This run uses the IHP SG13G2 PDK with a modified .lib file. The gates' delay, capacitance and power values were changed, so the results differ from those of the original IHP SG13G2. The other PDK files (.lef, .gds, wire RC) are unchanged.

$ cat config.mk
export PLATFORM = ihp-sg13g2
export DESIGN_NAME = freq_gen_flat
export DESIGN_NICKNAME = d
export VERILOG_FILES = /design/src/rtl/freq_pkg.sv /design/src/rtl/freq_gen_if.sv /design/src/rtl/freq_gen_acc.sv /design/src/rtl/freq_gen.sv /design/src/flat_wrapper.sv
export SDC_FILE = /design/constraint.sdc
export NUM_CORES = 1
export LEC_CHECK = 0
export BUFFER_PORTS_ARGS = -buffer_cell sg13g2_buf_2
export CORE_MARGIN = 22
export CORE_UTILIZATION = 60
export CTS_CLUSTER_DIAMETER = 60
export DETAILED_ROUTE_END_ITERATION = 16
export LIB_FILES = /design/modified/sg13g2_stdcell_typ_1p20V_25C.lib
export PLACE_DENSITY = 0.92
export SETUP_SLACK_MARGIN = 0.05
export SLEW_MARGIN = 20
export SYNTH_ARGS = -nofsm -noshare
export SYNTH_HDL_FRONTEND = slang
export SYNTH_SLANG_ARGS = --single-unit
$ cat constraint.sdc
create_clock -name clk -period 3.86 [get_ports clk]
set_input_delay 0.193 -clock clk [delete_from_list [all_inputs] [get_ports clk]]
set_output_delay 0.193 -clock clk [all_outputs]
set_load 0.02 [all_outputs]
$ cat src/rtl/freq_pkg.sv
// Shared constants for the frequency meter / generator pair, plus the
// frequency clamp used when a new setting is captured.
package freq_pkg;

   localparam int unsigned CLK_HZ   = 125000000;
   localparam int          FREQ_W   = 20;
   localparam int          ACC_W    = 28;
   localparam int unsigned MAX_FREQ = CLK_HZ / 4;

   // Clamp a requested frequency to the highest one the accumulator can produce.
   function automatic int unsigned sat_freq(input int unsigned f, input int unsigned max_f);
      return (f > max_f) ? max_f : f;
   endfunction

endpackage

$ cat src/rtl/freq_gen_if.sv
// Control/status bundle of the frequency generator.
//
// Handshake: there is no valid/ready pair. load is a single-cycle strobe that
// is always accepted; freq_set is sampled only in a cycle where load is high.
// busy reports that a captured value has not yet reached freq_cur; it never
// back-pressures load (a later load simply replaces the pending value).
interface freq_gen_if #(
   parameter int FREQ_W = freq_pkg::FREQ_W
);
   logic              en;
   logic              load;
   logic [FREQ_W-1:0] freq_set;
   logic              busy;
   logic [FREQ_W-1:0] freq_cur;
   logic              wave_out;
   logic              rise_stb;

   modport master (
      output en, load, freq_set,
      input  busy, freq_cur, wave_out, rise_stb
   );

   modport slave (
      input  en, load, freq_set,
      output busy, freq_cur, wave_out, rise_stb
   );
endinterface

$ cat src/rtl/freq_gen_acc.sv
// Fractional phase accumulator: adds 2*freq each cycle, wraps at CLK_HZ and
// toggles the output on every wrap. rise_now flags the edge at which the
// output is about to go 0->1, so the owner can retune on that boundary.
module freq_gen_acc #(
   parameter int unsigned CLK_HZ = freq_pkg::CLK_HZ,
   parameter int          FREQ_W = freq_pkg::FREQ_W,
   parameter int          ACC_W  = freq_pkg::ACC_W
) (
   input  logic              clk,
   input  logic              rst_n,
   input  logic              run,
   input  logic [FREQ_W-1:0] freq,
   output logic              wave_out,
   output logic              rise_stb,
   output logic              rise_now
);

   localparam logic [ACC_W-1:0] CLK_C = ACC_W'(CLK_HZ);

   logic [ACC_W-1:0] acc_q, acc_d, sum;
   logic             wave_q, wave_d;
   logic             rise_q, rise_d;

   // Next accumulator, wave and rise strobe; everything collapses to zero when idle.
   always_comb begin
      sum    = acc_q + ACC_W'({freq, 1'b0});
      acc_d  = '0;
      wave_d = 1'b0;
      rise_d = 1'b0;
      if (run) begin
         if (sum >= CLK_C) begin
            acc_d  = sum - CLK_C;
            wave_d = ~wave_q;
            rise_d = ~wave_q;
         end else begin
            acc_d  = sum;
            wave_d = wave_q;
         end
      end
   end

   // Accumulator and output registers.
   always_ff @(posedge clk or negedge rst_n) begin
      if (!rst_n) begin
         acc_q  <= '0;
         wave_q <= 1'b0;
         rise_q <= 1'b0;
      end else begin
         acc_q  <= acc_d;
         wave_q <= wave_d;
         rise_q <= rise_d;
      end
   end

   assign wave_out = wave_q;
   assign rise_stb = rise_q;
   assign rise_now = rise_d;

endmodule

$ cat src/rtl/freq_gen.sv
// Programmable 50% square-wave source. Holds the load/pending/apply logic;
// a new frequency takes effect immediately when idle, or exactly on the
// 0->1 edge when running, so the waveform never shows a runt pulse.
module freq_gen #(
   parameter int unsigned CLK_HZ = freq_pkg::CLK_HZ,
   parameter int          FREQ_W = freq_pkg::FREQ_W,
   parameter int          ACC_W  = freq_pkg::ACC_W
) (
   input logic      clk,
   input logic      rst_n,
   freq_gen_if.slave bus
);
   import freq_pkg::*;

   localparam int unsigned MAX_F = CLK_HZ / 4;

   logic [FREQ_W-1:0] freq_cur_q, freq_cur_d;
   logic [FREQ_W-1:0] freq_next_q, freq_next_d;
   logic              busy_q, busy_d;
   logic              run, apply, rise_now;

   assign run = bus.en && (freq_cur_q != '0);

   // Capture on load; apply when idle or on the rising-edge boundary while running.
   always_comb begin
      apply       = busy_q && (!run || rise_now);
      freq_cur_d  = apply ? freq_next_q : freq_cur_q;
      freq_next_d = freq_next_q;
      busy_d      = busy_q;
      if (apply) begin
         busy_d = 1'b0;
      end
      if (bus.load) begin
         freq_next_d = FREQ_W'(sat_freq(32'(bus.freq_set), MAX_F));
         busy_d      = 1'b1;
      end
   end

   // Frequency setting registers.
   always_ff @(posedge clk or negedge rst_n) begin
      if (!rst_n) begin
         freq_cur_q  <= '0;
         freq_next_q <= '0;
         busy_q      <= 1'b0;
      end else begin
         freq_cur_q  <= freq_cur_d;
         freq_next_q <= freq_next_d;
         busy_q      <= busy_d;
      end
   end

   freq_gen_acc #(
      .CLK_HZ (CLK_HZ),
      .FREQ_W (FREQ_W),
      .ACC_W  (ACC_W)
   ) u_acc (
      .clk      (clk),
      .rst_n    (rst_n),
      .run      (run),
      .freq     (freq_cur_q),
      .wave_out (bus.wave_out),
      .rise_stb (bus.rise_stb),
      .rise_now (rise_now)
   );

   assign bus.busy     = busy_q;
   assign bus.freq_cur = freq_cur_q;

endmodule

$ cat src/flat_wrapper.sv
// flat-port wrapper written by rule: the top's interface ports become plain ports
module freq_gen_flat import freq_pkg::*;
#(
   parameter int unsigned CLK_HZ = freq_pkg::CLK_HZ,
   parameter int          FREQ_W = freq_pkg::FREQ_W,
   parameter int          ACC_W  = freq_pkg::ACC_W
)
  (clk, rst_n, bus_en, bus_load, bus_freq_set, bus_busy, bus_freq_cur, bus_wave_out, bus_rise_stb);
  freq_gen_if #(.FREQ_W(FREQ_W)) bus_i ();
  input logic clk;
  input logic rst_n;
  input wire logic [$bits(bus_i.en)-1:0] bus_en;
  input wire logic [$bits(bus_i.load)-1:0] bus_load;
  input wire logic [$bits(bus_i.freq_set)-1:0] bus_freq_set;
  output wire logic [$bits(bus_i.busy)-1:0] bus_busy;
  output wire logic [$bits(bus_i.freq_cur)-1:0] bus_freq_cur;
  output wire logic [$bits(bus_i.wave_out)-1:0] bus_wave_out;
  output wire logic [$bits(bus_i.rise_stb)-1:0] bus_rise_stb;
  assign bus_i.en = bus_en;
  assign bus_i.load = bus_load;
  assign bus_i.freq_set = bus_freq_set;
  assign bus_busy = bus_i.busy;
  assign bus_freq_cur = bus_i.freq_cur;
  assign bus_wave_out = bus_i.wave_out;
  assign bus_rise_stb = bus_i.rise_stb;
  freq_gen #(.CLK_HZ(CLK_HZ), .FREQ_W(FREQ_W), .ACC_W(ACC_W)) u_core (.clk(clk), .rst_n(rst_n), .bus(bus_i));
endmodule
$ cat ihp-sg13g2_excerpts/config.mk
# Excerpt of ihp-sg13g2/config.mk
# The design's config.mk overrides what is set with ?=.
export DONT_USE_CELLS += \
sg13g2_lgcp_1 \
sg13g2_sighold \
sg13g2_slgcp_1 \
sg13g2_dfrbp_2
export IO_PLACER_V ?= Metal2
export IO_PLACER_H ?= Metal3
export CORE_MARGIN ?= 17.5
export PLACE_DENSITY ?= 0.65
export MIN_ROUTING_LAYER    ?= Metal2
export MAX_ROUTING_LAYER    ?= Metal5
$ cat ihp-sg13g2_excerpts/tech.lef
# Excerpt of ihp-sg13g2/lef/sg13g2_tech.lef
LAYER Metal2
  TYPE ROUTING ;
  DIRECTION VERTICAL ;
  PITCH 0.48 ;
  WIDTH 0.20 ;
END Metal2
LAYER Metal3
  TYPE ROUTING ;
  DIRECTION HORIZONTAL ;
  PITCH 0.42 ;
  WIDTH 0.20 ;
END Metal3
LAYER Metal4
  TYPE ROUTING ;
  DIRECTION VERTICAL ;
  PITCH 0.48 ;
  WIDTH 0.20 ;
END Metal4
LAYER Metal5
  TYPE ROUTING ;
  DIRECTION HORIZONTAL ;
  PITCH 0.42 ;
  WIDTH 0.20 ;
END Metal5
# Excerpt of ihp-sg13g2/lef/sg13g2_stdcell.lef
SITE CoreSite
  CLASS CORE ;
  SIZE 0.48 BY 3.78 ;
END CoreSite
$ cat ihp-sg13g2_excerpts/setRC.tcl
# Excerpt of ihp-sg13g2/setRC.tcl
# Resistance in kohm and capacitance in pF, per um of wire. Final timing uses extracted values instead.
set_layer_rc -layer Metal2 -resistance 2.53519E-03 -capacitance 1.69121E-04
set_layer_rc -layer Metal3 -resistance 1.54329E-03 -capacitance 1.82832E-04
set_layer_rc -layer Metal4 -resistance 6.31424E-04 -capacitance 1.66454E-04
set_layer_rc -layer Metal5 -resistance 6.84051E-04 -capacitance 8.57431E-05
set_wire_rc -signal -resistance 2.07259E-03 -capacitance 1.73072E-04
set_wire_rc -clock -resistance 2.48603E-03 -capacitance 1.44812E-04
$ cat ihp-sg13g2_excerpts/modified/cells.lib
/* modified .lib (not the original values) */
/* An excerpt, not the whole library; the values are the modified ones that the flow read. Cells:
   for some kinds of gate, the type with the most instances after synthesis of the first run. It
   also covers part of the worst setup path after synthesis of the first run. Some of that path's
   arcs have their delay table, with only the index points near the path's slews and loads. Where
   several tables fit an arc's edges, the slowest sets its delay; tables that set no delay on this
   path are left out. Further tables are examples, with their first few index points only.
   Everything else is left out. */
/* /design/modified/sg13g2_stdcell_typ_1p20V_25C.lib (modified) */
library (sg13g2_stdcell_typ_1p20V_25C) {
  delay_model : table_lookup;
  capacitive_load_unit (1,pf);
  leakage_power_unit : "1pW";
  time_unit : "1ns";
  voltage_unit : "1V";
  nom_voltage : 1.2;
  power_lut_template (POWER_7x7ds1) {
    variable_1 : input_transition_time;
    variable_2 : total_output_net_capacitance;
  }
  lu_table_template (TIMING_DELAY_7x7ds1) {
    variable_1 : input_net_transition;
    variable_2 : total_output_net_capacitance;
  }
  power_lut_template (passive_POWER_7x1ds1) {
    variable_1 : input_transition_time;
  }
  cell (sg13g2_a21oi_1) {
    area : 9.072;
    cell_leakage_power : 103.029;
    pin (Y) {
      direction : "output";
      function : "!((A1*A2)+B1)";
      max_capacitance : 0.3;
    }
    pin (A1) {
      direction : "input";
      capacitance : 0.00283308;
    }
    pin (A2) {
      direction : "input";
      capacitance : 0.00286652;
    }
    pin (B1) {
      direction : "input";
      capacitance : 0.00270559;
    }
  }
  cell (sg13g2_a221oi_1) {
    area : 14.5152;
    pin (Y) {
      direction : "output";
      function : "!((A1*A2)+(B1*B2)+C1)";
      max_capacitance : 0.3;
      timing () {
        related_pin : "C1";
        timing_sense : negative_unate;
        timing_type : combinational;
        when : "(!A1 * !A2 * B1 * !B2)";
        cell_fall (TIMING_DELAY_7x7ds1) {
          index_1 ("0.0186, 0.0966");
          index_2 ("0.001, 0.0234");
          values ( \
            "0.0171129, 0.0521282", \
            "0.0341674, 0.0838046" \
          );
        }
      }
    }
    pin (A1) {
      direction : "input";
      capacitance : 0.00278856;
    }
    pin (A2) {
      direction : "input";
      capacitance : 0.00282232;
    }
    pin (B1) {
      direction : "input";
      capacitance : 0.00274906;
    }
    pin (B2) {
      direction : "input";
      capacitance : 0.00283935;
    }
    pin (C1) {
      direction : "input";
      capacitance : 0.00268455;
    }
  }
  cell (sg13g2_and2_1) {
    area : 9.072;
    cell_leakage_power : 236.689;
    pin (X) {
      direction : "output";
      function : "(A*B)";
      max_capacitance : 0.3;
    }
    pin (A) {
      direction : "input";
      capacitance : 0.00261884;
    }
    pin (B) {
      direction : "input";
      capacitance : 0.0026122;
    }
  }
  cell (sg13g2_and4_2) {
    area : 16.3296;
    pin (X) {
      direction : "output";
      function : "(A*B*C*D)";
      max_capacitance : 0.6;
      timing () {
        related_pin : "D";
        timing_sense : positive_unate;
        timing_type : combinational;
        cell_rise (TIMING_DELAY_7x7ds1) {
          index_1 ("0.0186, 0.0966, 0.174");
          index_2 ("0.001, 0.0468");
          values ( \
            "0.186469, 0.296305", \
            "0.218226, 0.328476", \
            "0.242326, 0.353464" \
          );
        }
      }
    }
    pin (A) {
      direction : "input";
      capacitance : 0.00244488;
    }
    pin (B) {
      direction : "input";
      capacitance : 0.00256736;
    }
    pin (C) {
      direction : "input";
      capacitance : 0.0025651;
    }
    pin (D) {
      direction : "input";
      capacitance : 0.00257201;
    }
  }
  cell (sg13g2_buf_1) {
    area : 7.2576;
    cell_leakage_power : 179.817;
    pin (X) {
      direction : "output";
      function : "A";
      max_capacitance : 0.3;
    }
    pin (A) {
      direction : "input";
      capacitance : 0.00296504;
    }
  }
  cell (sg13g2_buf_8) {
    area : 23.5872;
    pin (X) {
      direction : "output";
      function : "A";
      max_capacitance : 2.4;
      timing () {
        related_pin : "A";
        timing_sense : positive_unate;
        timing_type : combinational;
        cell_rise (TIMING_DELAY_7x7ds1) {
          index_1 ("0.0186, 0.0966, 0.174, 0.3294");
          index_2 ("0.001, 0.1872, 0.312");
          values ( \
            "0.0564291, 0.129998, 0.174304", \
            "0.0946153, 0.169372, 0.213527", \
            "0.119459, 0.196199, 0.240259", \
            "0.155382, 0.23663, 0.280334" \
          );
        }
      }
    }
    pin (A) {
      direction : "input";
      capacitance : 0.0112212;
    }
  }
  cell (sg13g2_dfrbpq_1) {
    area : 48.9888;
    cell_leakage_power : 413.518;
    pin (Q) {
      direction : "output";
      function : "IQ";
      max_capacitance : 0.3;
      timing () {
        related_pin : "CLK";
        timing_sense : non_unate;
        timing_type : rising_edge;
        cell_rise (TIMING_DELAY_7x7ds1) {
          index_1 ("0.0186, 0.0966");
          index_2 ("0.001, 0.0234, 0.039");
          values ( \
            "0.115671, 0.163951, 0.196005", \
            "0.143473, 0.192179, 0.224319" \
          );
        }
      }
    }
    pin (CLK) {
      direction : "input";
      capacitance : 0.00293586;
      internal_power () {
        rise_power (passive_POWER_7x1ds1) {
          index_1 ("0.0186, 0.0966, 0.174");
          values ( \
            "0.013919, 0.0134322, 0.0134655" \
          );
        }
      }
    }
    pin (D) {
      direction : "input";
      capacitance : 0.0015048;
    }
    pin (RESET_B) {
      direction : "input";
      capacitance : 0.00539186;
    }
    ff (IQ,IQN) {
      clear : "RESET_B'";
      clocked_on : "CLK";
      next_state : "D";
    }
  }
  cell (sg13g2_inv_1) {
    area : 5.4432;
    cell_leakage_power : 61.1131;
    pin (Y) {
      direction : "output";
      function : "!(A)";
      max_capacitance : 0.3;
      timing () {
        related_pin : "A";
        timing_sense : negative_unate;
        timing_type : combinational;
        cell_fall (TIMING_DELAY_7x7ds1) {
          index_1 ("0.0186, 0.0966");
          index_2 ("0.001, 0.0234, 0.039");
          values ( \
            "0.0151117, 0.0548326, 0.0810221", \
            "0.03016, 0.089566, 0.118166" \
          );
        }
      }
    }
    pin (A) {
      direction : "input";
      capacitance : 0.0040431;
    }
  }
  cell (sg13g2_mux2_1) {
    area : 18.144;
    cell_leakage_power : 241.412;
    pin (X) {
      direction : "output";
      function : "(!S*A0)+(S*A1)";
      max_capacitance : 0.3;
      timing () {
        related_pin : "S";
        timing_sense : negative_unate;
        timing_type : combinational;
        when : "(A0 * !A1)";
        cell_fall (TIMING_DELAY_7x7ds1) {
          index_1 ("0.0186, 0.0966");
          index_2 ("0.001, 0.0234");
          values ( \
            "0.144151, 0.212871", \
            "0.178872, 0.247517" \
          );
        }
      }
      internal_power () {
        related_pin : "S";
        rise_power (POWER_7x7ds1) {
          index_1 ("0.0186, 0.0966, 0.174");
          index_2 ("0.001, 0.0234, 0.039");
          values ( \
            "0.0112552, 0.0117271, 0.0117612", \
            "0.0111419, 0.0115899, 0.0116624", \
            "0.0111032, 0.0114635, 0.0115398" \
          );
        }
      }
    }
    pin (A0) {
      direction : "input";
      capacitance : 0.00297519;
    }
    pin (A1) {
      direction : "input";
      capacitance : 0.00308653;
    }
    pin (S) {
      direction : "input";
      capacitance : 0.00540383;
    }
  }
  cell (sg13g2_nand2_1) {
    area : 7.2576;
    cell_leakage_power : 141.367;
    pin (Y) {
      direction : "output";
      function : "!(A*B)";
      max_capacitance : 0.3;
    }
    pin (A) {
      direction : "input";
      capacitance : 0.00285707;
    }
    pin (B) {
      direction : "input";
      capacitance : 0.00294834;
    }
  }
  cell (sg13g2_nand2_2) {
    area : 10.8864;
    pin (Y) {
      direction : "output";
      function : "!(A*B)";
      max_capacitance : 0.6;
      timing () {
        related_pin : "A";
        timing_sense : negative_unate;
        timing_type : combinational;
        cell_rise (TIMING_DELAY_7x7ds1) {
          index_1 ("0.0186, 0.0966, 0.174");
          index_2 ("0.001, 0.0468");
          values ( \
            "0.0184003, 0.0780238", \
            "0.0350747, 0.116417", \
            "0.0431314, 0.146667" \
          );
        }
      }
    }
    pin (A) {
      direction : "input";
      capacitance : 0.0055357;
    }
    pin (B) {
      direction : "input";
      capacitance : 0.005656;
    }
  }
  cell (sg13g2_nor2_1) {
    area : 7.2576;
    cell_leakage_power : 83.7527;
    pin (Y) {
      direction : "output";
      function : "!(A+B)";
      max_capacitance : 0.3;
    }
    pin (A) {
      direction : "input";
      capacitance : 0.00443939;
    }
    pin (B) {
      direction : "input";
      capacitance : 0.00426183;
    }
  }
  cell (sg13g2_nor2_2) {
    area : 10.8864;
    pin (Y) {
      direction : "output";
      function : "!(A+B)";
      max_capacitance : 0.3;
      timing () {
        related_pin : "B";
        timing_sense : negative_unate;
        timing_type : combinational;
        cell_fall (TIMING_DELAY_7x7ds1) {
          index_1 ("0.0186, 0.0966");
          index_2 ("0.001, 0.0234");
          values ( \
            "0.0126445, 0.0304707", \
            "0.0247253, 0.0557119" \
          );
        }
      }
    }
    pin (A) {
      direction : "input";
      capacitance : 0.00847285;
    }
    pin (B) {
      direction : "input";
      capacitance : 0.00818231;
    }
  }
  cell (sg13g2_o21ai_1) {
    area : 9.072;
    cell_leakage_power : 115.242;
    pin (Y) {
      direction : "output";
      function : "!((A1+A2)*B1)";
      max_capacitance : 0.3;
      timing () {
        related_pin : "A1";
        timing_sense : negative_unate;
        timing_type : combinational;
        cell_rise (TIMING_DELAY_7x7ds1) {
          index_1 ("0.0186, 0.0966");
          index_2 ("0.001, 0.0234");
          values ( \
            "0.0668415, 0.223627", \
            "0.0953483, 0.256032" \
          );
        }
      }
    }
    pin (A1) {
      direction : "input";
      capacitance : 0.00468645;
    }
    pin (A2) {
      direction : "input";
      capacitance : 0.00464343;
    }
    pin (B1) {
      direction : "input";
      capacitance : 0.00446139;
    }
  }
  cell (sg13g2_or2_1) {
    area : 9.072;
    cell_leakage_power : 116.044;
    pin (X) {
      direction : "output";
      function : "(A+B)";
      max_capacitance : 0.3;
    }
    pin (A) {
      direction : "input";
      capacitance : 0.00241938;
    }
    pin (B) {
      direction : "input";
      capacitance : 0.00225118;
    }
  }
  cell (sg13g2_or4_1) {
    area : 14.5152;
    pin (X) {
      direction : "output";
      function : "(A+B+C+D)";
      max_capacitance : 0.3;
      timing () {
        related_pin : "B";
        timing_sense : positive_unate;
        timing_type : combinational;
        cell_fall (TIMING_DELAY_7x7ds1) {
          index_1 ("0.0186, 0.0966, 0.174");
          index_2 ("0.001, 0.0234");
          values ( \
            "0.21759, 0.32191", \
            "0.249421, 0.353929", \
            "0.273188, 0.378428" \
          );
        }
      }
    }
    pin (A) {
      direction : "input";
      capacitance : 0.00253609;
    }
    pin (B) {
      direction : "input";
      capacitance : 0.00244721;
    }
    pin (C) {
      direction : "input";
      capacitance : 0.0024151;
    }
    pin (D) {
      direction : "input";
      capacitance : 0.00233464;
    }
  }
  cell (sg13g2_xnor2_1) {
    area : 14.5152;
    cell_leakage_power : 280.464;
    pin (Y) {
      direction : "output";
      function : "!(A^B)";
      max_capacitance : 0.3;
      timing () {
        related_pin : "A";
        timing_sense : non_unate;
        timing_type : combinational;
        cell_rise (TIMING_DELAY_7x7ds1) {
          index_1 ("0.0186, 0.0966");
          index_2 ("0.001, 0.0234, 0.039");
          values ( \
            "0.0451488, 0.154724, 0.229368", \
            "0.0680084, 0.181424, 0.25637" \
          );
        }
      }
      internal_power () {
        related_pin : "B";
        rise_power (POWER_7x7ds1) {
          index_1 ("0.0186, 0.0966, 0.174");
          index_2 ("0.001, 0.0234");
          values ( \
            "0.0146366, 0.0145757", \
            "0.0140161, 0.0143062", \
            "0.0140264, 0.0143319" \
          );
        }
      }
    }
    pin (A) {
      direction : "input";
      capacitance : 0.00713967;
    }
    pin (B) {
      direction : "input";
      capacitance : 0.00646215;
    }
  }
}
(results with the modified .lib)
# ---- Word level (Yosys, flattened, before mapping)
# Cells that the tools add are included.
dict set report classes {
  n_addsub 2
  multipliers 0
  n_div 0
  order_cmp 1
  eq_ne 1
  shift 0
  muxes 8
  bitwise 1
  reduce_logical 6
}
# operator count
set ops {}
lappend ops {{2-to-1 mux 28 bit} 2}
lappend ops {{adder 28 x 21 -> 28 bit} 1}
lappend ops {{greater-or-equal comparator 28 x 27 -> 1 bit, second input constant} 1}
lappend ops {{subtractor 28 x 27 -> 28 bit, second input constant} 1}
lappend ops {{nonzero test 20 bit} 1}
lappend ops {{2-to-1 mux 1 bit} 6}
lappend ops {{logical AND 1 bit} 2}
lappend ops {{!= test 2 bit, second input constant} 1}
lappend ops {{nonzero test 2 bit} 1}
lappend ops {{logical NOT 1 bit} 1}
lappend ops {{logical OR 1 bit} 1}
lappend ops {{inverter 1 bit} 1}
dict set report word_totals {
  regBits 71
  latch_bits 0
  ramBits 0
  rom_bits 0
  input_bits 24
  out_inout_bits 23
  wordCells 25
  n_memories 0
}

# ---- Longest topological paths before layout
# Gate-level depths: netlist of the first run.
dict set report logic_depth {
  depth_word 8
  mapped_depth 19
}

# ---- By module
# From an unflattened synthesis of the first run, not the netlist that was laid out.
dict set report unflattened {
  hier_cells 605
  area_unflattened_um2 9249.5
}
# module instances cells_each area_per_inst_um2 seq_area_each_um2
set modules_own_cells {}
lappend modules_own_cells {freq_gen_acc 1 481 5978.1 1420.7}
lappend modules_own_cells {freq_gen 1 124 3271.4 2008.5}

# ---- Worst setup path after synthesis of the first run
# No wires, ideal clock.
dict set report synth_timing {
  path_kind {register to register}
  from {reg u_core.freq_cur_q[5], in the netlist u_core.bus.freq_cur[5]}
  to {reg u_core.freq_cur_q[16], in the netlist u_core.bus.freq_cur[16]}
  setup_time_ps 91
  arrival_ps 2330
  path_slack_ps 1438
  stages_incl_launch_ff 19
  n_path_buf 4
  path_cell_list {dfrbpq_1 buf_8 inv_1 a221oi_1 and4_2 nor3_1 o21ai_1 a221oi_1 buf_4 o21ai_1 and4_1 a221oi_1 or4_1 buf_4 nand2_2 nor2_2 o21ai_1 buf_8 mux2_1}
}
dict set report synth_via {
  elab_chain_len 6
  elab_cells_between_ends 9
  classes_between {1 x add/sub; 1 x order compare; 2 x mux; 5 x reduce/logical}
}
# element line
set synth_rtl {}
lappend synth_rtl {{start: declaration} freq_gen.sv:17} ;# logic [FREQ_W-1:0] freq_cur_q, freq_cur_d;
lappend synth_rtl {{start signal: assignment} freq_gen.sv:46} ;# freq_cur_q <= freq_cur_d;
lappend synth_rtl {{adder 28 x 21 -> 28 bit} freq_gen_acc.sv:26} ;# sum = acc_q + ACC_W'({freq, 1'b0});
lappend synth_rtl {{greater-or-equal comparator 28 x 27 -> 1 bit} freq_gen_acc.sv:31} ;# if (sum >= CLK_C) begin
lappend synth_rtl {{2-to-1 mux 1 bit} freq_gen_acc.sv:31}
lappend synth_rtl {{2-to-1 mux 1 bit} freq_gen_acc.sv:30} ;# if (run) begin
lappend synth_rtl {{logical OR 1 bit (*)} freq_gen.sv:26} ;# apply = busy_q && (!run || rise_now);
lappend synth_rtl {{logical AND 1 bit (*)} freq_gen.sv:26}
# Every way passes the cells marked *; elsewhere a longest branch is shown, timed or not.
# A chain may end at the register's enable or synchronous reset.

# ---- Worst setup path in the final report of the first run
dict set report layout_timing {
  from {reg u_core.freq_cur_q[9], in the netlist u_core.bus.freq_cur[9]}
  to {reg u_core.freq_cur_q[9], in the netlist u_core.bus.freq_cur[9]}
}
# The elaborated chain is that of the path after synthesis.

# ---- Cells and area after synthesis of the first run, for the excerpt's cell types
# cell count area_um2
set synth_cell_usage {}
lappend synth_cell_usage {dfrbpq_1 70 3429.2}
lappend synth_cell_usage {nor2_1 55 399.2}
lappend synth_cell_usage {mux2_1 47 852.8}
lappend synth_cell_usage {nand2_1 39 283.0}
lappend synth_cell_usage {xnor2_1 33 479.0}
lappend synth_cell_usage {o21ai_1 30 272.2}
lappend synth_cell_usage {a21oi_1 29 263.1}
lappend synth_cell_usage {buf_1 19 137.9}
lappend synth_cell_usage {inv_1 18 98.0}
lappend synth_cell_usage {a221oi_1 13 188.7}
lappend synth_cell_usage {or2_1 13 117.9}
lappend synth_cell_usage {and2_1 11 99.8}
lappend synth_cell_usage {buf_8 3 70.8}
lappend synth_cell_usage {or4_1 3 43.5}
lappend synth_cell_usage {and4_2 1 16.3}
lappend synth_cell_usage {nand2_2 1 10.9}
lappend synth_cell_usage {nor2_2 1 10.9}
lappend synth_cell_usage {{types not in the excerpt (17)} 128 1442.0}
lappend synth_cell_usage {total 514 8215.2}

# ---- Cell delays on the worst setup path before layout of the first run
# No wires, ideal clock.
dict set report synth_path_start {
  path_kind {register to register}
  launch_clock_arrival_ns 0.0000
}
# cell arc edges in_slew_ns load_cap_pF arc_delay_ns
set synth_path_arcs {}
lappend synth_path_arcs {dfrbpq_1 CLK->Q rise->rise 0.0000 0.0314 0.1737}
lappend synth_path_arcs {buf_8 A->X rise->rise 0.1000 0.0338 0.1089}
lappend synth_path_arcs {inv_1 A->Y rise->fall 0.0340 0.0056 0.0271}
lappend synth_path_arcs {a221oi_1 A1->Y fall->rise 0.0202 0.0057 0.1018}
lappend synth_path_arcs {and4_2 D->X rise->rise 0.0960 0.0136 0.2483}
lappend synth_path_arcs {nor3_1 C->Y rise->fall 0.0702 0.0046 0.0318}
lappend synth_path_arcs {o21ai_1 A1->Y fall->rise 0.0258 0.0155 0.1712}
lappend synth_path_arcs {a221oi_1 B1->Y rise->fall 0.1873 0.0046 0.0817}
lappend synth_path_arcs {buf_4 A->X fall->fall 0.0650 0.0268 0.1038}
lappend synth_path_arcs {o21ai_1 A1->Y fall->rise 0.0368 0.0026 0.0848}
lappend synth_path_arcs {and4_1 B->X rise->rise 0.0700 0.0083 0.1934}
lappend synth_path_arcs {a221oi_1 C1->Y rise->fall 0.0659 0.0068 0.0389}
lappend synth_path_arcs {or4_1 B->X fall->fall 0.0705 0.0046 0.2558}
lappend synth_path_arcs {buf_4 A->X fall->fall 0.0568 0.0306 0.1025}
lappend synth_path_arcs {nand2_2 A->Y fall->rise 0.0394 0.0155 0.0436}
lappend synth_path_arcs {nor2_2 B->Y rise->fall 0.0481 0.0085 0.0249}
lappend synth_path_arcs {o21ai_1 A2->Y fall->rise 0.0285 0.0228 0.2168}
lappend synth_path_arcs {buf_8 A->X rise->rise 0.2591 0.0545 0.1619}
lappend synth_path_arcs {mux2_1 S->X rise->fall 0.0504 0.0015 0.1599}
dict set report synth_capture {
  arrival_ns 2.3304
  required_time_ns 3.7688
  path_slack_ns 1.4384
}

(results with the modified .lib)
==> summary.txt, run 1 <==
Status
  • Outcome: finished with violations
  • Failing checks: max-fanout violations

Route
  • Post-DR vias/cell: 7.13
  • Metal2 WL: 8.92 mm
  • Vias: 4319
  • Avg WL per Cell: 29.1 um
  • DRT Pass-1 Iters: 5
  • WL Metal4: 1.69 mm
  • WL final: 17.6 mm
  • Routed Antenna Nets: 0
  • DR DRC count: 0
  • WL Metal3: 6.92 mm
  • 1st-iter DRT viols: 432

Final layout
  • Antenna Cells: 0
  • Area growth from synthesis to layout: 13.6%
  • Non-Filler Instances: 606
  • Nets: 622
  • Layout cell share with drive strength beyond 1: 11.2%
  • Filler Cell Count: 557

Run
  • Number of max-cap violations: 0

STA
  • Final setup viols: 0
  • FMAX: 306 MHz
  • Crit share post-route: 84.7%
  • Worst hold slack: 0.0857 ns
  • Rel. slew slack: 78.9%
  • Post-layout min period: 3.27 ns
  • Clock Skew: 0.00618 ns
  • RSZ-0062 raised after global routing: false
  • Slew @ Worst Pin: 0.530 ns
  • PnR worst setup slack: 0.591 ns
  • Max-fanout violation count: 1
  • Final Hold Fails: 0
  • Slew Limit Fails: 0
  • Setup_tns: 0 ns

Floorplan
  • Die ar.: 25900 um^2
  • Core area: 13200 um^2
  • Tap Cells: 0
  • Initial Util: 62.1%
  • I/O pins: 47
  • Chip width: 161 um
  • # rows: 30
  • Die height: 161 um

Place
  • Routability congestion estimate: 0.531
  • Place WS: 0.783 ns
  • Cells after DPL: 558
  • I/O Buffers: 46
  • Post-DP HPWL: 12.3 mm

Synth
  • Top cell type's share of synthesized area: 41.7%
  • Area contributors post-synth: dfrbpq_1 42%, mux2_1 10%, xnor2_1 5.8%, nor2_1 4.9%, nand2_1 3.4%
  • Dominant cell type by area after synthesis: dfrbpq_1
  • Ys Warns: 1
  • Seq cells post-synth: 70
  • Cell Area, Synth: 8220 um^2
  • Primary FF master, synth: dfrbpq_1
  • Mapped Cells: 514
  • Sequential area share after synthesis: 41.7%
  • Syn Area/Cell: 16.0 um^2
  • Post-synthesis cell type count: 34
  • Mapped Nets: 538

Global route
  • Gr usage total: 9.35%
  • Vias in the first global route: 4113
  • Remaining Overflow, GRT: 0
  • Global-route wire length before repair: 27.5 mm
  • Largest net degree at the start of global routing: 17
  • Initial antenna violation count: 0

Setup path
  • Worst Setup Start Kind: flop
  • R2R setup slack: 0.59 ns
  • Arrival time worst endpoint: 3.56 ns
  • Critical R2R Launch: u_core.bus.freq_cur[9]
  • CP Class: reg2reg
  • Required time worst endpoint: 4.15 ns
  • FF-to-FF path depth: 15
  • Worst reg2reg endpoint: u_core.bus.freq_cur[9]
  • Critical Path End Type: flop
  • CP Max Fanout: 8

Hold path
  • WHS Endpoint: u_core.freq_next_q[10]
  • Hold WC Path Type: in2reg
  • Worst hold path depth: 2
  • Hold_sp: bus_load

Clocking
  • Clock slew at reported path FFs: 0.04 ns
  • Post-CTS Setup Bufs: 0
  • Root buffer cell: buf_4
  • CTS H-tree depth: 4
  • Clock sink count: 70
  • CTS Buffer Depth: 2
  • # hold bufs at CTS: 21
  • Clock Latency Late Sink: 0.38 ns
  • TritonCTS clock tree: done
  • CTS buffer count: 17
  • PostCTS Resize Cnt: 0

Power and ir drop
  • IR drop worst, VDD: 4840 uV
  • Pwr dens: 406 nW/um^2
  • Pwr Total: 0.00379 W
  • LEAKAGE: 333 nW
stage by stage:
step / instance area, um^2 / utilization [%]
after floorplan: 8220 / -
after global placement: 8520 / 64.4
after detailed placement: 8520 / 64.4
after CTS: 9330 / 70.5
after global routing: 9330 / 70.5
final: 9330 / 70.5
critical path, stage by stage, from the launching register on:
cell      delay (ns)
dfrbpq_1        0.15
buf_1           0.21
xnor2_1         0.23
nor3_1          0.08
nand2_1         0.05
o21ai_1         0.15
a221oi_1        0.32
nor4_2          0.08
o21ai_1         0.38
nand2_1         0.11
or4_1           0.29
nand2_2         0.08
nor2_2          0.04
o21ai_1         0.42
buf_1           0.34
mux2_1          0.23
metal layers:
layer / global-route usage, % / share of wire (%) / vias up
Metal5: 0 / 0.45 / -
Metal4: 0.933 / 9.6 / 9
Metal3: 12.7 / 39 / 284
Metal2: 25.5 / 51 / 1998
Metal1: - / - / 2028
cell families (layout without fill, tap and decap cells):
kind of cell | after synthesis | after routing | share of synthesized area, %
AO/OA/AOI/OAI | 95 | 95 | 12.1
buffers and inverters | 50 | 142 | 5.17
multiplexers | 47 | 47 | 10.4
XOR/XNOR | 51 | 51 | 9.01
AND/OR/NAND/NOR | 201 | 201 | 21.6
flip-flops | 70 | 70 | 41.7
worst max-delay path by stage:
stage / start / to / cells after the start
global route: u_core.bus.freq_cur[9] / u_core.bus.freq_cur[9] / 15
finish: u_core.bus.freq_cur[9] / u_core.bus.freq_cur[9] / 15
detailed placement: u_core.bus.freq_cur[9] / u_core.bus.freq_cur[9] / 15
CTS: u_core.bus.freq_cur[9] / u_core.bus.freq_cur[9] / 15
global placement: u_core.bus.freq_cur[5] / u_core.bus.freq_cur[7] / 16
floorplan: u_core.bus.freq_cur[5] / u_core.bus.freq_cur[16] / 18
layout make-up:
type                       count  area (um^2)  area share, %
multi-input combinational    394         4360           46.7
sequential                    70         3430           36.7
timing repair buffer          97          978           10.5
clock buffer                  27          464           4.98
inverter                      18         98.0           1.05
flip-flops by register name, summed over array words and instances (netlist names):
register	flops
u_core.freq_next_q	20
u_core.u_acc.wave_out	1
u_core.u_acc.rise_stb	1
u_core.bus.freq_cur	20
u_core.bus.busy	1
u_core.u_acc.acc_q	27
layout by cell type, fill, tap and decap left out, types with 2 or more instances in the layout:
| master | count |
|---|---|
| a221oi_1 | 13 |
| buf_8 | 16 |
| a21o_1 | 12 |
| nand4_1 | 4 |
| or3_1 | 3 |
| xnor2_1 | 33 |
| nand2b_1 | 4 |
| nand3_1 | 19 |
| buf_2 | 46 |
| nand3b_1 | 2 |
| a22oi_1 | 11 |
| mux2_1 | 47 |
| nand2_1 | 39 |
| o21ai_1 | 30 |
| and2_1 | 11 |
| dfrbpq_1 | 70 |
| nor4_1 | 11 |
| and3_1 | 4 |
| nor2b_1 | 3 |
| nor2_1 | 55 |
| nor3_1 | 22 |
| or4_1 | 3 |
| inv_1 | 18 |
| dlygate4sd3_1 | 21 |
| a21oi_1 | 29 |
| and4_1 | 3 |
| or2_1 | 13 |
| xor2_1 | 18 |
| buf_1 | 40 |
power breakdown:
part | total, W | switching, W | internal [W]
clock | 0.000884 | 0.000237 | 0.000647
sequential | 0.00162 | 0.000153 | 0.00147
combinational | 0.00128 | 0.000617 | 0.000661
total | 0.00379 | 0.00101 | 0.00278
cell usage after synthesis (2+ instances only):
cell / count
xor2_1: 18
o21ai_1: 30
a21o_1: 12
buf_2: 5
a21oi_1: 29
inv_1: 18
nand3b_1: 2
nor2b_1: 3
nand3_1: 19
a22oi_1: 11
buf_8: 3
nand2_1: 39
buf_4: 5
and4_1: 3
or4_1: 3
and2_1: 11
dfrbpq_1: 70
xnor2_1: 33
nor2_1: 55
or3_1: 3
a221oi_1: 13
buf_1: 19
and3_1: 4
nor3_1: 22
nand2b_1: 4
mux2_1: 47
nor4_1: 11
nand4_1: 4
or2_1: 13
(Power assumes the default switching activity.)
==> inputs of run 2 (changes only) <==
--- a/config.mk
+++ b/config.mk
@@ -7,11 +7,11 @@
 export LEC_CHECK = 0
 export BUFFER_PORTS_ARGS = -buffer_cell sg13g2_buf_2
 export CORE_MARGIN = 22
-export CORE_UTILIZATION = 60
+export CORE_UTILIZATION = 54
 export CTS_CLUSTER_DIAMETER = 60
 export DETAILED_ROUTE_END_ITERATION = 16
 export LIB_FILES = /design/modified/sg13g2_stdcell_typ_1p20V_25C.lib
-export PLACE_DENSITY = 0.92
+export PLACE_DENSITY = 0.88
 export SETUP_SLACK_MARGIN = 0.05
 export SLEW_MARGIN = 20
 export SYNTH_ARGS = -nofsm -noshare
==> constraint.sdc (replaced) <==
create_clock -name clk -period 2.6 [get_ports clk]
set_input_delay 0.13 -clock clk [delete_from_list [all_inputs] [get_ports clk]]
set_output_delay 0.13 -clock clk [all_outputs]
set_load 0.02 [all_outputs]
(results with the modified .lib)
==> summary.txt, run 2 (synthesis gave the netlist of run 1 again) <==
Final layout
  • Biggest register: u_core.u_acc.acc_q
  • Largest register FFs: 27 (unchanged)
  • Antenna Cells: 0 (unchanged)
  • Non-Filler Instances: 646 (+6.6%)
  • Nets: 662 (+6.4%)
  • Most frequent cells in the layout: 69 x buf_1, 58 x dfrbpq_1, 55 x nor2_1
  • Post-route cell area: 9750 um^2 (+4.4%)
  • Final core utilization: 65.6% (-5.0 points)
  • Layout cell share with drive strength beyond 1: 14.4% (+3.2 points)
  • Area growth from synthesis to layout: 18.6%
  • Commonest non-fill, non-tap cell in the layout: buf_1

STA
  • Final Hold Fails: 0 (unchanged)
  • Slew Limit Fails: 0 (unchanged)
  • Max-fanout violation count: 1 (unchanged)
  • Final setup viols: 0 (unchanged)
  • Slew @ Worst Pin: 0.293 ns (-0.236 ns)
  • RSZ-0062 raised after global routing: true
  • Clock Skew: 0.00604 ns (-0.000135 ns)
  • Post-layout min period: 2.52 ns (-0.748 ns)
  • Crit share post-route: 97.0% (+12 points)
  • FMAX: 397 MHz (+30%)
  • Rel. slew slack: 88.3% (+9.4 points)

Floorplan
  • Core area: 14900 um^2 (+12%)
  • I/O pins: 47 (unchanged)
  • Initial Util: 55.3% (-6.8 points)
  • Chip width: 167 um (+3.9%)
  • # rows: 32 (+6.7%)
  • Die ar.: 28000 um^2 (+8.0%)
  • Die height: 167 um (+3.9%)
  • Tap Cells: 0 (unchanged)

Status
  • Failing checks: max-fanout violations
  • Outcome: finished with violations

Setup path
  • FF-to-FF path depth: 17 (+2)
  • Worst setup endpoint: u_core.bus.freq_cur[14]
  • R2R setup slack: 0.08 ns (-0.51 ns)
  • Worst reg2reg endpoint: u_core.bus.freq_cur[14]
  • Required time worst endpoint: 2.90 ns (-1.25 ns)
  • Critical R2R Launch: u_core.bus.freq_cur[3]
  • CP Max Fanout: 8 (unchanged)
  • Worst Setup Start Kind: flop
  • Critical Path End Type: flop
  • Arrival time worst endpoint: 2.82 ns (-0.74 ns)
  • Crit path from: u_core.bus.freq_cur[3]
  • CP Class: reg2reg

Clocking
  • TritonCTS clock tree: done
  • CTS buffer count: 17 (unchanged)
  • Clock slew at reported path FFs: 0.04 ns (about the same)
  • Clock Latency Late Sink: 0.39 ns (about the same)
  • Root buffer cell: buf_4
  • CTS Buffer Depth: 2 (unchanged)
  • Clock sink count: 70 (unchanged)
  • CTS H-tree depth: 4 (unchanged)

Route
  • 1st-iter DRT viols: 507 (+17%)
  • DRT Pass-1 Iters: 5 (unchanged)
  • DR DRC count: 0 (unchanged)
  • Metal2 WL: 9.85 mm (+10%)
  • WL Metal4: 2.00 mm (+18%)
  • WL Metal3: 7.07 mm (+2.2%)
  • Post-DR vias/cell: 7.06 (-0.91%)
  • Vias: 4562 (+5.6%)
  • Routed Antenna Nets: 0 (unchanged)
  • Top sig layer: Metal5
  • WL final: 18.9 mm (+7.5%)
  • Avg WL per Cell: 29.3 um (+0.87%)

Power and ir drop
  • Pwr Total: 0.00587 W (+55%)
  • Share of power burned in registers: 41.6% (-1.3 points)
  • Internal power: 0.00429 W (+54%)
  • Sw frac: 26.9% (+0.37 points)
  • Psw: 0.00158 W (+57%)
  • Comb pwr share: 35.8% (+2.0 points)
  • Clock share of power: 22.6% (-0.7 points)
  • Pwr dens: 602 nW/um^2 (+48%)
  • IR drop worst, VDD: 9170 uV (+90%)
  • LEAKAGE: 414 nW (+24%)

Global route
  • Largest net degree at the start of global routing: 17 (unchanged)
  • Initial antenna violation count: 0 (unchanged)
  • Vias in the first global route: 4046 (-1.6%)
  • Remaining Overflow, GRT: 0 (unchanged)
  • Global-route wire length before repair: 26.9 mm (-2.0%)
  • Gr usage total: 8.35% (-1.0 points)

Place
  • Routability congestion estimate: 0.512 (-3.7%)
  • Post-DP HPWL: 12.2 mm (-1.5%)
  • Cell Area, Placed: 8640 um^2 (+1.3%)
  • Cells after DPL: 570 (+2.2%)
  • I/O Buffers: 46 (unchanged)

Run
  • Number of max-cap violations: 0 (unchanged)

Hold path
  • Hold WC Path Type: in2reg
[run 2: worst min-delay path by stage]
stage / from / end / slack, ns / depth (start not counted)
floorplan: rst_n / u_core.bus.busy / 0.20 / 0
global placement: u_core.bus.busy / u_core.bus.busy / 0.24 / 1
detailed placement: u_core.bus.busy / u_core.bus.busy / 0.24 / 1
CTS: bus_load / u_core.freq_next_q[0] / 0.003 / 2
global route: bus_load / u_core.freq_next_q[1] / 0.003 / 2
finish: bus_load / u_core.freq_next_q[19] / 0.02 / 2
[run 2: cell type report]
class / count / area, um^2
clock buffer: 27 / 464
fill: 678 / 5120
multi-input combinational: 394 / 4380
sequential: 70 / 3450
timing repair buffer: 137 / 1350
inverter: 18 / 98.0
[run 2: power groups by stage]
stage | sequential (W) | combinational [W] | clock (W)
floorplan | 0.00236 | 0.00155 | 0
global placement | 0.00242 | 0.00177 | 0
finish | 0.00244 | 0.00210 | 0.00132
CTS | 0.00241 | 0.00190 | 0.00132
global route | 0.00246 | 0.00223 | 0.00137
detailed placement | 0.00243 | 0.00183 | 0
[run 2: repair_timing]
| item | 4_1_cts | 5_1_grt |
|---|---|---|
| endpoints found under the setup margin | 11 | 36 |
| hold buffers | 23 | 0 |
| pin swaps | 2 | 15 |
| setup buffers | 4 | 22 |
| endpoints found under the hold margin | 22 | 0 |
| gates resized for setup | 0 | 23 |
[run 2: through the flow]
stage	hold WS, ns	setup TNS [ns]	worst slack (ns)
final	0.0243	0	0.0790
after global routing	0.00272	-1.01	-0.0666
after CTS	0.00347	0	0.0827
after detailed placement	0.243	0	0.0332
after global placement	0.235	0	0.122
after floorplan	0.202	0	0.178
[run 2: critical path: stages (launching register included)]
cell and delay, ns:
dfrbpq_2 0.17, nand2_2 0.07, a221oi_1 0.14, and4_2 0.26, nor3_2 0.03, o21ai_1 0.14, a221oi_1 0.15, buf_1 0.11
o21ai_1 0.12, and4_1 0.26, a221oi_1 0.05, or4_1 0.27, nand2_2 0.07, nor2_2 0.04, o21ai_1 0.10, buf_4 0.16
buf_8 0.10, mux2_1 0.17
[run 2: per-layer routing]
layer / up-vias / GRT usage, %
Metal5: - / 0
Metal4: 6 / 0.290
Metal3: 336 / 11.5
Metal2: 2109 / 23.1
Metal1: 2111 / -
==> inputs of run 3 (changes only) <==
--- a/config.mk
+++ b/config.mk
@@ -12,6 +12,7 @@
 export DETAILED_ROUTE_END_ITERATION = 16
 export LIB_FILES = /design/modified/sg13g2_stdcell_typ_1p20V_25C.lib
 export PLACE_DENSITY = 0.88
+export RECOVER_POWER = 100
 export SETUP_SLACK_MARGIN = 0.05
 export SLEW_MARGIN = 20
 export SYNTH_ARGS = -nofsm -noshare
(results with the modified .lib)
==> summary.txt, run 3 (synthesis gave the netlist of run 1 again) <==
Final layout
  • Layout cell share with drive strength beyond 1: 10.2% (-4.2 points)
  • Filler Cell Count: 694 (+2.4%)
  • Register Area: 3450 um^2 (unchanged)
  • Most frequent cells in the layout: 96 x buf_1, 58 x dfrbpq_1, 55 x nor2_1
  • Area growth from synthesis to layout: 18.0%
  • Post-route cell area: 9700 um^2 (-0.50%)
  • Multi-input gate area: 4380 um^2 (unchanged)
  • Antenna Cells: 0 (unchanged)
  • Commonest non-fill, non-tap cell in the layout: buf_1
  • Nets: 662 (unchanged)
  • Largest register FFs: 27 (unchanged)
  • Biggest register: u_core.u_acc.acc_q

Setup path
  • CP Depth: 17 (unchanged)
  • Crit-path cells: nand2_2 -> a221oi_1 -> and4_2 -> nor3_2 -> o21ai_1 -> a221oi_1 -> buf_1 -> o21ai_1 -> and4_1 -> a221oi_1 -> or4_1 -> nand2_2 -> nor2_2 -> o21ai_1 -> buf_4 -> buf_8 -> mux2_1
  • Delay-heaviest family, CP: simple AND/OR/NAND/NOR gates
  • Arrival time worst endpoint: 2.81 ns (about the same)
  • FF-to-FF path depth: 17 (unchanged)
  • Critical Path End Type: flop
  • CP bufs+invs: 3 (unchanged)
  • Max incr delay on CP: 0.27 ns (about the same)
  • Required time worst endpoint: 2.89 ns (about the same)
  • Worst Setup Start Kind: flop
  • CP Max Fanout: 8 (unchanged)
  • Slowest cell on the critical path: or4_1
  • CP Class: reg2reg

Route
  • 1st-iter DRT viols: 532 (+4.9%)
  • WL final: 18.9 mm (-0.27%)
  • Post-DR vias/cell: 7.02 (-0.53%)
  • Vias: 4538 (-0.53%)
  • DR DRC count: 0 (unchanged)
  • DRT Pass-1 Iters: 5 (unchanged)
  • Routed Antenna Nets: 0 (unchanged)
  • Avg WL per Cell: 29.2 um (-0.27%)

Power and ir drop
  • IR drop worst, VDD: 9120 uV (-0.59%)
  • LEAKAGE: 412 nW (-0.49%)
  • Pwr dens: 602 nW/um^2 (about the same)
  • Pwr Total: 0.00584 W (-0.51%)

STA
  • Slew Limit Fails: 0 (unchanged)
  • Setup_tns: 0 ns (unchanged)
  • Slew @ Worst Pin: 0.290 ns (-0.00363 ns)
  • Rel. slew slack: 88.4% (+0.14 points)
  • PnR worst setup slack: 0.0842 ns (+0.00512 ns)
  • Final Hold Fails: 0 (unchanged)
  • Clock Skew: 0.00712 ns (+0.00108 ns)
  • Final setup viols: 0 (unchanged)
  • RSZ-0062 raised after global routing: true
  • Post-layout min period: 2.52 ns (-0.00512 ns)
  • Crit share post-route: 96.8% (-0.20 points)
  • FMAX: 397 MHz (+0.20%)
  • Max-fanout violation count: 1 (unchanged)

Global route
  • Vias in the first global route: 4046 (unchanged)
  • Initial antenna violation count: 0 (unchanged)
  • Global-route wire length before repair: 26.9 mm (unchanged)
  • Largest net degree at the start of global routing: 17 (unchanged)
  • Gr usage total: 8.35% (unchanged)
  • Remaining Overflow, GRT: 0 (unchanged)

Place
  • Post-DP HPWL: 12.2 mm (unchanged)
  • Cell Area, Placed: 8640 um^2 (unchanged)
  • I/O Buffers: 46 (unchanged)
  • Place WS: 0.0332 ns (unchanged)
  • Routability congestion estimate: 0.512 (unchanged)

Floorplan
  • Die ar.: 28000 um^2 (unchanged)
  • Tap Cells: 0 (unchanged)
  • Core area: 14900 um^2 (unchanged)
  • I/O pins: 47 (unchanged)
  • # rows: 32 (unchanged)
  • Initial Util: 55.3% (unchanged)
  • Die height: 167 um (unchanged)
  • Chip width: 167 um (unchanged)

Clocking
  • CTS buffer count: 17 (unchanged)
  • TritonCTS clock tree: done
  • Root buffer cell: buf_4
  • CTS Buffer Depth: 2 (unchanged)
  • CTS H-tree depth: 4 (unchanged)
  • Clock Latency Late Sink: 0.39 ns (about the same)
  • Clock sink count: 70 (unchanged)
  • Clock slew at reported path FFs: 0.04 ns (about the same)

Run
  • Number of max-cap violations: 0 (unchanged)

Hold path
  • Hold WC Path Type: in2reg
  • Worst hold path depth: 2 (unchanged)

Status
  • Failing checks: max-fanout violations
  • Outcome: finished with violations
-- run 3: worst paths after layout --
check | endpoint | start | slack, ns
worst max register to register | u_core.bus.freq_cur[14] | u_core.bus.freq_cur[3] | 0.08
worst min-delay path | u_core.freq_next_q[19] | bus_load | 0.09
max in group asynchronous | u_core.u_acc.acc_q[16] | rst_n | 1.47
worst min register to register | u_core.bus.busy | u_core.bus.busy | 0.25
worst max-delay path | u_core.bus.freq_cur[14] | u_core.bus.freq_cur[3] | 0.08
min in group asynchronous | u_core.freq_next_q[3] | rst_n | 0.38
-- run 3: worst reg2reg max path: stages (launching register included) --
cell and delay [ns]:
dfrbpq_2 0.17, nand2_2 0.07, a221oi_1 0.14, and4_2 0.26, nor3_2 0.03, o21ai_1 0.15
a221oi_1 0.15, buf_1 0.11, o21ai_1 0.12, and4_1 0.26, a221oi_1 0.05, or4_1 0.27
nand2_2 0.07, nor2_2 0.04, o21ai_1 0.11, buf_4 0.16, buf_8 0.10, mux2_1 0.17
-- run 3: timing repair --
| action | 4_1_cts | 5_1_grt |
|---|---|---|
| gates cloned | 0 | 0 |
| hold buffers | 23 | 0 |
| pin swaps | 2 | 15 |
| setup buffers | 4 | 22 |
| gates resized for setup | 0 | 23 |
| endpoints found under the hold margin | 22 | 0 |
| setup endpoints to repair | 11 | 36 |
-- run 3: layer usage --
layer / wire length (um) / GRT usage, %
Metal3: 7050 / 11.5
Metal2: 9920 / 23.1
Metal4: 1860 / 0.290
Metal5: 53 / 0
-- run 3: power breakdown --
| group | total, W | switching, W | internal, W |
|---|---|---|---|
| sequential | 0.00244 | 0.000243 | 0.00220 |
| clock | 0.00132 | 0.000357 | 0.000962 |
| combinational | 0.00208 | 0.000976 | 0.00110 |
-- run 3: area by class of cell --
class / count / share of cell area [%]
repair buffers: 137 / 13.4
inverters: 18 / 1.01
multi-input cells: 394 / 45.2
clock buffers: 27 / 4.79
flip-flops and latches: 70 / 35.6
-- run 3: per-stage QoR --
| stage | std cells | hold slack, ns | util (%) |
|---|---|---|---|
| floorplan | 514 | 0.202 | - |
| finish | 646 | 0.0877 | 65.2 |
| global placement | 570 | 0.235 | 58.1 |
| CTS | 624 | 0.00347 | 64.0 |
| detailed placement | 570 | 0.243 | 58.1 |
| global route | 646 | 0.0706 | 65.2 |
